===== src/rtl/router_output_arbiter.sv =====
// Round-robin arbiter with a one-entry output register for a single router
// output port. Every input handler (and the local cache path) that targets
// this direction raises req and holds its packet until granted. The winner
// is captured into the output register, which drains toward the downstream
// port under valid/ready handshaking, so packets are never dropped or
// duplicated.
module router_output_arbiter #(
  parameter int NUM_REQ      = 5,
  parameter int PACKET_WIDTH = 40
) (
  input  logic                            clk,
  input  logic                            reset,
  input  logic [NUM_REQ-1:0]              req,
  input  logic [NUM_REQ*PACKET_WIDTH-1:0] packetIn,
  output logic [NUM_REQ-1:0]              grant,
  output logic                            validOut,
  output logic [PACKET_WIDTH-1:0]         packetOut,
  input  logic                            downstreamReady,
  output logic                            busy
);

  localparam int PTR_W = (NUM_REQ > 1) ? $clog2(NUM_REQ) : 1;

  typedef enum logic {
    EMPTY = 1'b0,
    FULL  = 1'b1
  } state_t;

  state_t             state;
  logic [PTR_W-1:0]   ptr;
  logic               acc;
  logic               anyGrant;
  logic [PTR_W-1:0]   winIdx;
  logic [PTR_W:0]     sum;
  logic [PTR_W-1:0]   idx;

  // The register can take a new packet when it is free or is draining this cycle.
  assign acc  = (state == EMPTY) || (validOut && downstreamReady);
  assign busy = validOut;

  // Rotating priority search starting at ptr; reset masks all grants.
  always_comb begin
    anyGrant = 1'b0;
    winIdx   = '0;
    sum      = '0;
    idx      = '0;
    if (!reset && acc) begin
      for (int k = 0; k < NUM_REQ; k++) begin
        sum = {1'b0, ptr} + (PTR_W+1)'(k);
        if (sum >= (PTR_W+1)'(NUM_REQ)) begin
          sum = sum - (PTR_W+1)'(NUM_REQ);
        end
        idx = sum[PTR_W-1:0];
        if (!anyGrant && req[idx]) begin
          anyGrant = 1'b1;
          winIdx   = idx;
        end
      end
    end
    grant = anyGrant ? (NUM_REQ'(1) << winIdx) : '0;
  end

  // Output register, state and priority pointer. A grant in the same cycle as
  // a drain overwrites the old packet, giving one packet per cycle throughput.
  always_ff @(posedge clk) begin
    if (reset) begin
      state     <= EMPTY;
      validOut  <= 1'b0;
      packetOut <= '0;
      ptr       <= '0;
    end else if (anyGrant) begin
      state     <= FULL;
      validOut  <= 1'b1;
      packetOut <= packetIn[winIdx*PACKET_WIDTH +: PACKET_WIDTH];
      ptr       <= (winIdx == PTR_W'(NUM_REQ-1)) ? '0 : winIdx + 1'b1;
    end else if (validOut && downstreamReady) begin
      state     <= EMPTY;
      validOut  <= 1'b0;
    end
  end

endmodule

===== config.mk =====
export PLATFORM = ihp-sg13g2
export DESIGN_NAME = router_output_arbiter
export DESIGN_NICKNAME = d
export VERILOG_FILES = /design/src/rtl/router_output_arbiter.sv
export SDC_FILE = /design/constraint.sdc
export NUM_CORES = 1
export LEC_CHECK = 0
export ABC_AREA = 1
export ABC_CLOCK_PERIOD_IN_PS = 2500
export BUFFER_PORTS_ARGS = -buffer_cell sg13g2_buf_2
export CAP_MARGIN = 20
export CORE_ASPECT_RATIO = 0.7
export CORE_UTILIZATION = 50
export CTS_CLUSTER_DIAMETER = 50
export CTS_CLUSTER_SIZE = 8
export DETAILED_ROUTE_END_ITERATION = 10
export PLACE_DENSITY_LB_ADDON = 0.15
export SKIP_CTS_REPAIR_TIMING = 1
export SLEW_MARGIN = 5
export SYNTH_ARGS = -nofsm -noshare
export SYNTH_HDL_FRONTEND = slang
export SYNTH_SLANG_ARGS = --single-unit

===== constraint.sdc =====
create_clock -name clk -period 2.5 [get_ports clk]
set_input_delay 0 -clock clk [delete_from_list [all_inputs] [get_ports clk]]
set_output_delay 0 -clock clk [all_outputs]
set_load 0.005 [all_outputs]

After elaboration in Yosys (flattened, before gate mapping)
Cells that the tools add are included.

Register bits after elaboration: 44. Output and inout port bits: 47.

Mux-type cells: 40. Bitwise operators: 1. Add/subtract/negate cells: 10. Shift operators: 2. Order comparisons: 10. Multiply operators: 1. Equal/unequal tests: 1. Reductions and logical operators: 13.

Operator list (number): variable part select 200 x 10 -> 40 bit (1); 2-to-1 mux 3 bit (17); < comparator 3 x 4 -> 1 bit, second input constant (5); 2-to-1 mux 1 bit (17); greater-or-equal comparator 4 x 3 -> 1 bit, second input constant (4); binary-select mux 1 bit (select 3 bit) (5); subtractor 3 bit, second input constant (5); adder 3 x 2 -> 4 bit, second input constant (2); logical AND 1 bit (6); multiplier 3 x 3 -> 6 bit, second input constant (1); zero test 1 bit (5); 2-to-1 mux 5 bit (1); << shifter 1 x 3 -> 5 bit, first input constant (1); adder 3 x 1 -> 4 bit, second input constant (1); adder 3 x 3 -> 4 bit, second input constant (1); adder 3 x 1 -> 3 bit, second input constant (1); equality test 3 bit, second input constant (1); greater-or-equal comparator 3 bit, second input constant (1); nonzero test 2 bit (1); logical OR 1 bit (1); inverter 1 bit (1).

Logic depth before layout (Yosys ltp)
Word-level depth: 26. Mapped depth: 25. Gate-level depth less buffers: 21.

Least setup slack after synthesis
No wires, ideal clock.

Kind: reg-to-reg. Start: register ptr[2]. End: register packetOut[0]. Stages on the path, launching flop included: 22. Clock period less this slack: 1.825 ns. Required time: 2.378 ns. Setup slack: 0.675 ns. Arrival time: 1.703 ns. Path through: dfrbpq_1 buf_8 nand2_2 inv_2 nor2_2 nand2_2 nand2_1 nor2b_2 nor2_2 nor2b_2 inv_2 nand3_1 nand2_2 nor2_2 nand2_2 nor2_2 nor2_2 buf_8 nor2_2 buf_8 nand3_1 a21oi_2.

Longest elaborated chain between the ends: 25. Elaborated cells between the ends (all ways): 60. Those cells by class: 9 x add/sub; 1 x mul; 5 x order compare; 1 x shift; 36 x mux; 8 x reduce/logical.

Ends and longest elaborated chain: start, declared (RTL line 30) `logic [PTR_W-1:0] ptr;`; start signal, assigned (RTL line 75) `ptr <= (winIdx == PTR_W'(NUM_REQ-1)) ? '0 : winIdx + 1'b1;`; parallel branches: the longest is 25 deep, another holds adder 3 x 1 -> 4 bit; end signal, assigned (RTL line 74) `packetOut <= packetIn[winIdx*PACKET_WIDTH +: PACKET_WIDTH];`; end, declared (RTL line 17) `output logic [PACKET_WIDTH-1:0] packetOut,`.

Parallel ways; which one is timed is not known. The select of a mux whose other input is x is not followed. A chain may end at the register's enable or synchronous reset.

Worst setup path after layout
Start: register ptr[0]. End: register packetOut[9].

The elaborated chain is that of the path after synthesis.

==> metrics.yaml <==
synthesis:
  synth_area_leaders: "dfrbpq_1 (25%), nand3_1 (15%), nand2_2 (11%), nand2b_1 (9.0%), nand2_1 (7.0%)"
  synth_top_area_frac: 0.2475
  ys_types: 25
  yosys_warnings: 1
  syn_area_per_cell_sq_um: 12.61
  syn_area_sq_um: 8711
  ys_ff_latch: 44
  ys_seq_area_frac: 0.2475
  syn_inst: 691
  yosysTopAreaCell: "dfrbpq_1"
routing:
  via_per_inst: 5.424
  metal4WireLength_um: 996
  drtPass1Iterations: 4
  drc: 0
  metal2Wirelength_um: 13290
  num_vias: 5674
  wirelength_um: 26740
  avgRoutedWirePerCell_um: 25.57
  ant_nets: 0
  first_iter_violations: 346
  metal3_length_um: 12430
final_layout:
  fillers: 941
  syn2layout_area_growth_pct: 32.01
  nets: 1252
  layout_commonest_cell: "buf_2"
  num_antenna_cells: 0
  multi_input_area_sq_um: 5489
  layout_common_cells: "buf_2 (272), nand3_1 (140), nand2_2 (90)"
  seqCellArea_sq_um: 2157
  layout-drive-gt1-share: 0.4560
placed_design:
  gp_congestion: 0.6184
  place_hpwl_um: 22880
  io_buffers: 254
global_route:
  overflow: 0
  antenna_found_initial: 0
  grt_pass1_wl_um: 39990
  grt_usage: 0.1243
  grt_pass1_vias: 5944
  grt_max_degree: 9
sta:
  tightestPinTransition_ns: 0.2368
  skew_ns: 0.002957
  worst_hold_slack_ns: 0.05503
  slew_headroom: 0.9056
  finalSetupViolCount: 0
  final_hold_viol_count: 0
  rsz0062_at_grt: "false"
  drv_fanout: 0
  drv_slew: 0
  fin_crit_sh: 0.9201
  setup_tns_ns: 0
  fin_crit_ns: 2.300
  fmax_ghz: 0.4347
clock_network:
  cts_tree: "built"
  cts_max_path_buffers: 2
  h-tree-depth: 3
  cts-root-buf: "buf_8"
  clk_latency_ns: 0.18
  path_clk_slew_ns: 0.03
  numCtsBuffers: 9
  clock_sinks: 44
worst_setup_path:
  end_kind: "flop"
  critPathKind: "reg -> reg"
  critical-path-top-delay-family: "simple AND/OR/NAND/NOR gates"
  critPathMaxFanout: 8
  path_buf_inv: 4
  slowest_stage: "dfrbpq_1"
  path_cells: "nor2_2 > inv_1 > nand3_1 > nand2b_1 > nand2_1 > nand2_2 > nor2_2 > nor2b_2 > a21oi_2 > nand3_1 > buf_4 > nor2_2 > nand2_2 > nand2_2 > nand2_2 > nor2b_2 > buf_2 > buf_1 > nand2_1 > nand2_1 > nor2_1 > a21oi_1"
  arrival_ns: 2.35
  slowest_delay_ns: 0.25
  crit_path_start_kind: "flop"
  worstRegToRegCells: 22
  rr_startpoint: "ptr[0]"
  r2r_slack_ns: 0.20
  timing.rr.end: "packetOut[9]"
  cp_common_cell: "nand2_2"
  critical_path_required_ns: 2.55
worst_hold_path:
  whs_path_depth: 3
  min_path_type: "in -> reg"
  worstHoldEndpoint: "state"
  min-delay-start: "downstreamReady"
power:
  ir_drop_mv: 11.77
  leakagePower_nw: 391.8
  powerDensity_nw_per_um2: 431.2
die:
  start_util: 0.5228
  fp.dieH_um: 145.4
  io_pins: 255
  rows: 28
  fp.dieW_um: 192.8
  core_sq_um: 16660
  n_tap_cell: 0
  die-area_sq_um: 28030
flow_run:
  drv_cap: 0
status:
  outcome: "completed"
## where the power goes
| part | internal (mW) | total [mW] | switching (mW) |
|---|---|---|---|
| clock network | 0.270 | 0.469 | 0.200 |
| logic | 1.19 | 3.03 | 1.84 |
| registers | 1.35 | 1.46 | 0.110 |
## worst min-delay path: stages
cell and delay, ns:
buf_2 0.05, nand2b_1 0.08, a21oi_1 0.07
## per-layer routing
| metal | up-vias | part of all wire | global-route usage |
|---|---|---|---|
| Metal1 | 2964 | - | - |
| Metal2 | 2535 | 0.50 | 0.2897 |
| Metal3 | 168 | 0.46 | 0.2091 |
| Metal4 | 7 | 0.037 | 0.005620 |
| Metal5 | - | 0.00064 | 0 |
## state kept, by name, summed over array words and instances, names as in the netlist
name       cells
packetOut     40
ptr            3
state          1
## cell families (layout without fill, tap and decap cells)
kind of cell	Yosys count	count (layout)	share of synthesized area
flip-flops	44	44	0.2475
buffers and inverters	78	390	0.1233
AO/OA/AOI/OAI	95	95	0.1250
XOR/XNOR	2	2	0.003333
AND/OR/NAND/NOR	471	471	0.5001
other	1	44	0.0008332
## Yosys cell counts
master and number:
nor2_1 14, a21oi_1 52, buf_2 7, buf_16 4, nor2b_2 4, buf_4 5, xnor2_1 2, tiehi 1
inv_2 6, buf_8 21, nand3_1 140, nor4_1 1, inv_1 20, a21oi_2 40, nor2b_1 3, nand2b_1 86
nor3_1 4, a22oi_1 2, nand2_1 84, buf_1 15, nor2_2 46, nand2_2 88, a221oi_1 1, dfrbpq_1 44
nand4_1 1
## area by class of cell
cell class	instances	area share
Tie cell	44	0.02777
Multi-Input combinational cell	568	0.4773
Clock inverter	4	0.001893
Timing Repair Buffer	351	0.2736
Inverter	26	0.01341
Clock buffer	9	0.01846
Sequential cell	44	0.1876
## per-stage QoR
step | setup slack, ns | utilization | cells | power [mW] | instance area (sq um)
3_5_place_dp | 0.06312 | 0.6642 | 1019 | 4.329 | 11070
6_report | 0.1997 | 0.6901 | 1046 | 4.958 | 11500
2_1_floorplan | 0.6751 | - | 734 | 3.773 | 9023
5_1_grt | 0.01004 | 0.6901 | 1046 | 5.322 | 11500
4_1_cts | 0.01649 | 0.6782 | 1032 | 4.810 | 11300
3_3_place_gp | 0.2501 | 0.6642 | 1019 | 4.228 | 11070
## worst max path at each step
stage / from / end / slack (ns) / cells after the start
6_report: ptr[0] / packetOut[9] / 0.20 / 22
5_1_grt: ptr[0] / packetOut[12] / 0.01 / 22
4_1_cts: ptr[1] / packetOut[10] / 0.02 / 19
3_5_place_dp: ptr[1] / packetOut[10] / 0.06 / 19
3_3_place_gp: ptr[1] / packetOut[10] / 0.25 / 19
2_1_floorplan: ptr[2] / packetOut[0] / 0.68 / 21
No activity file was read; power rests on OpenSTA's default activity.
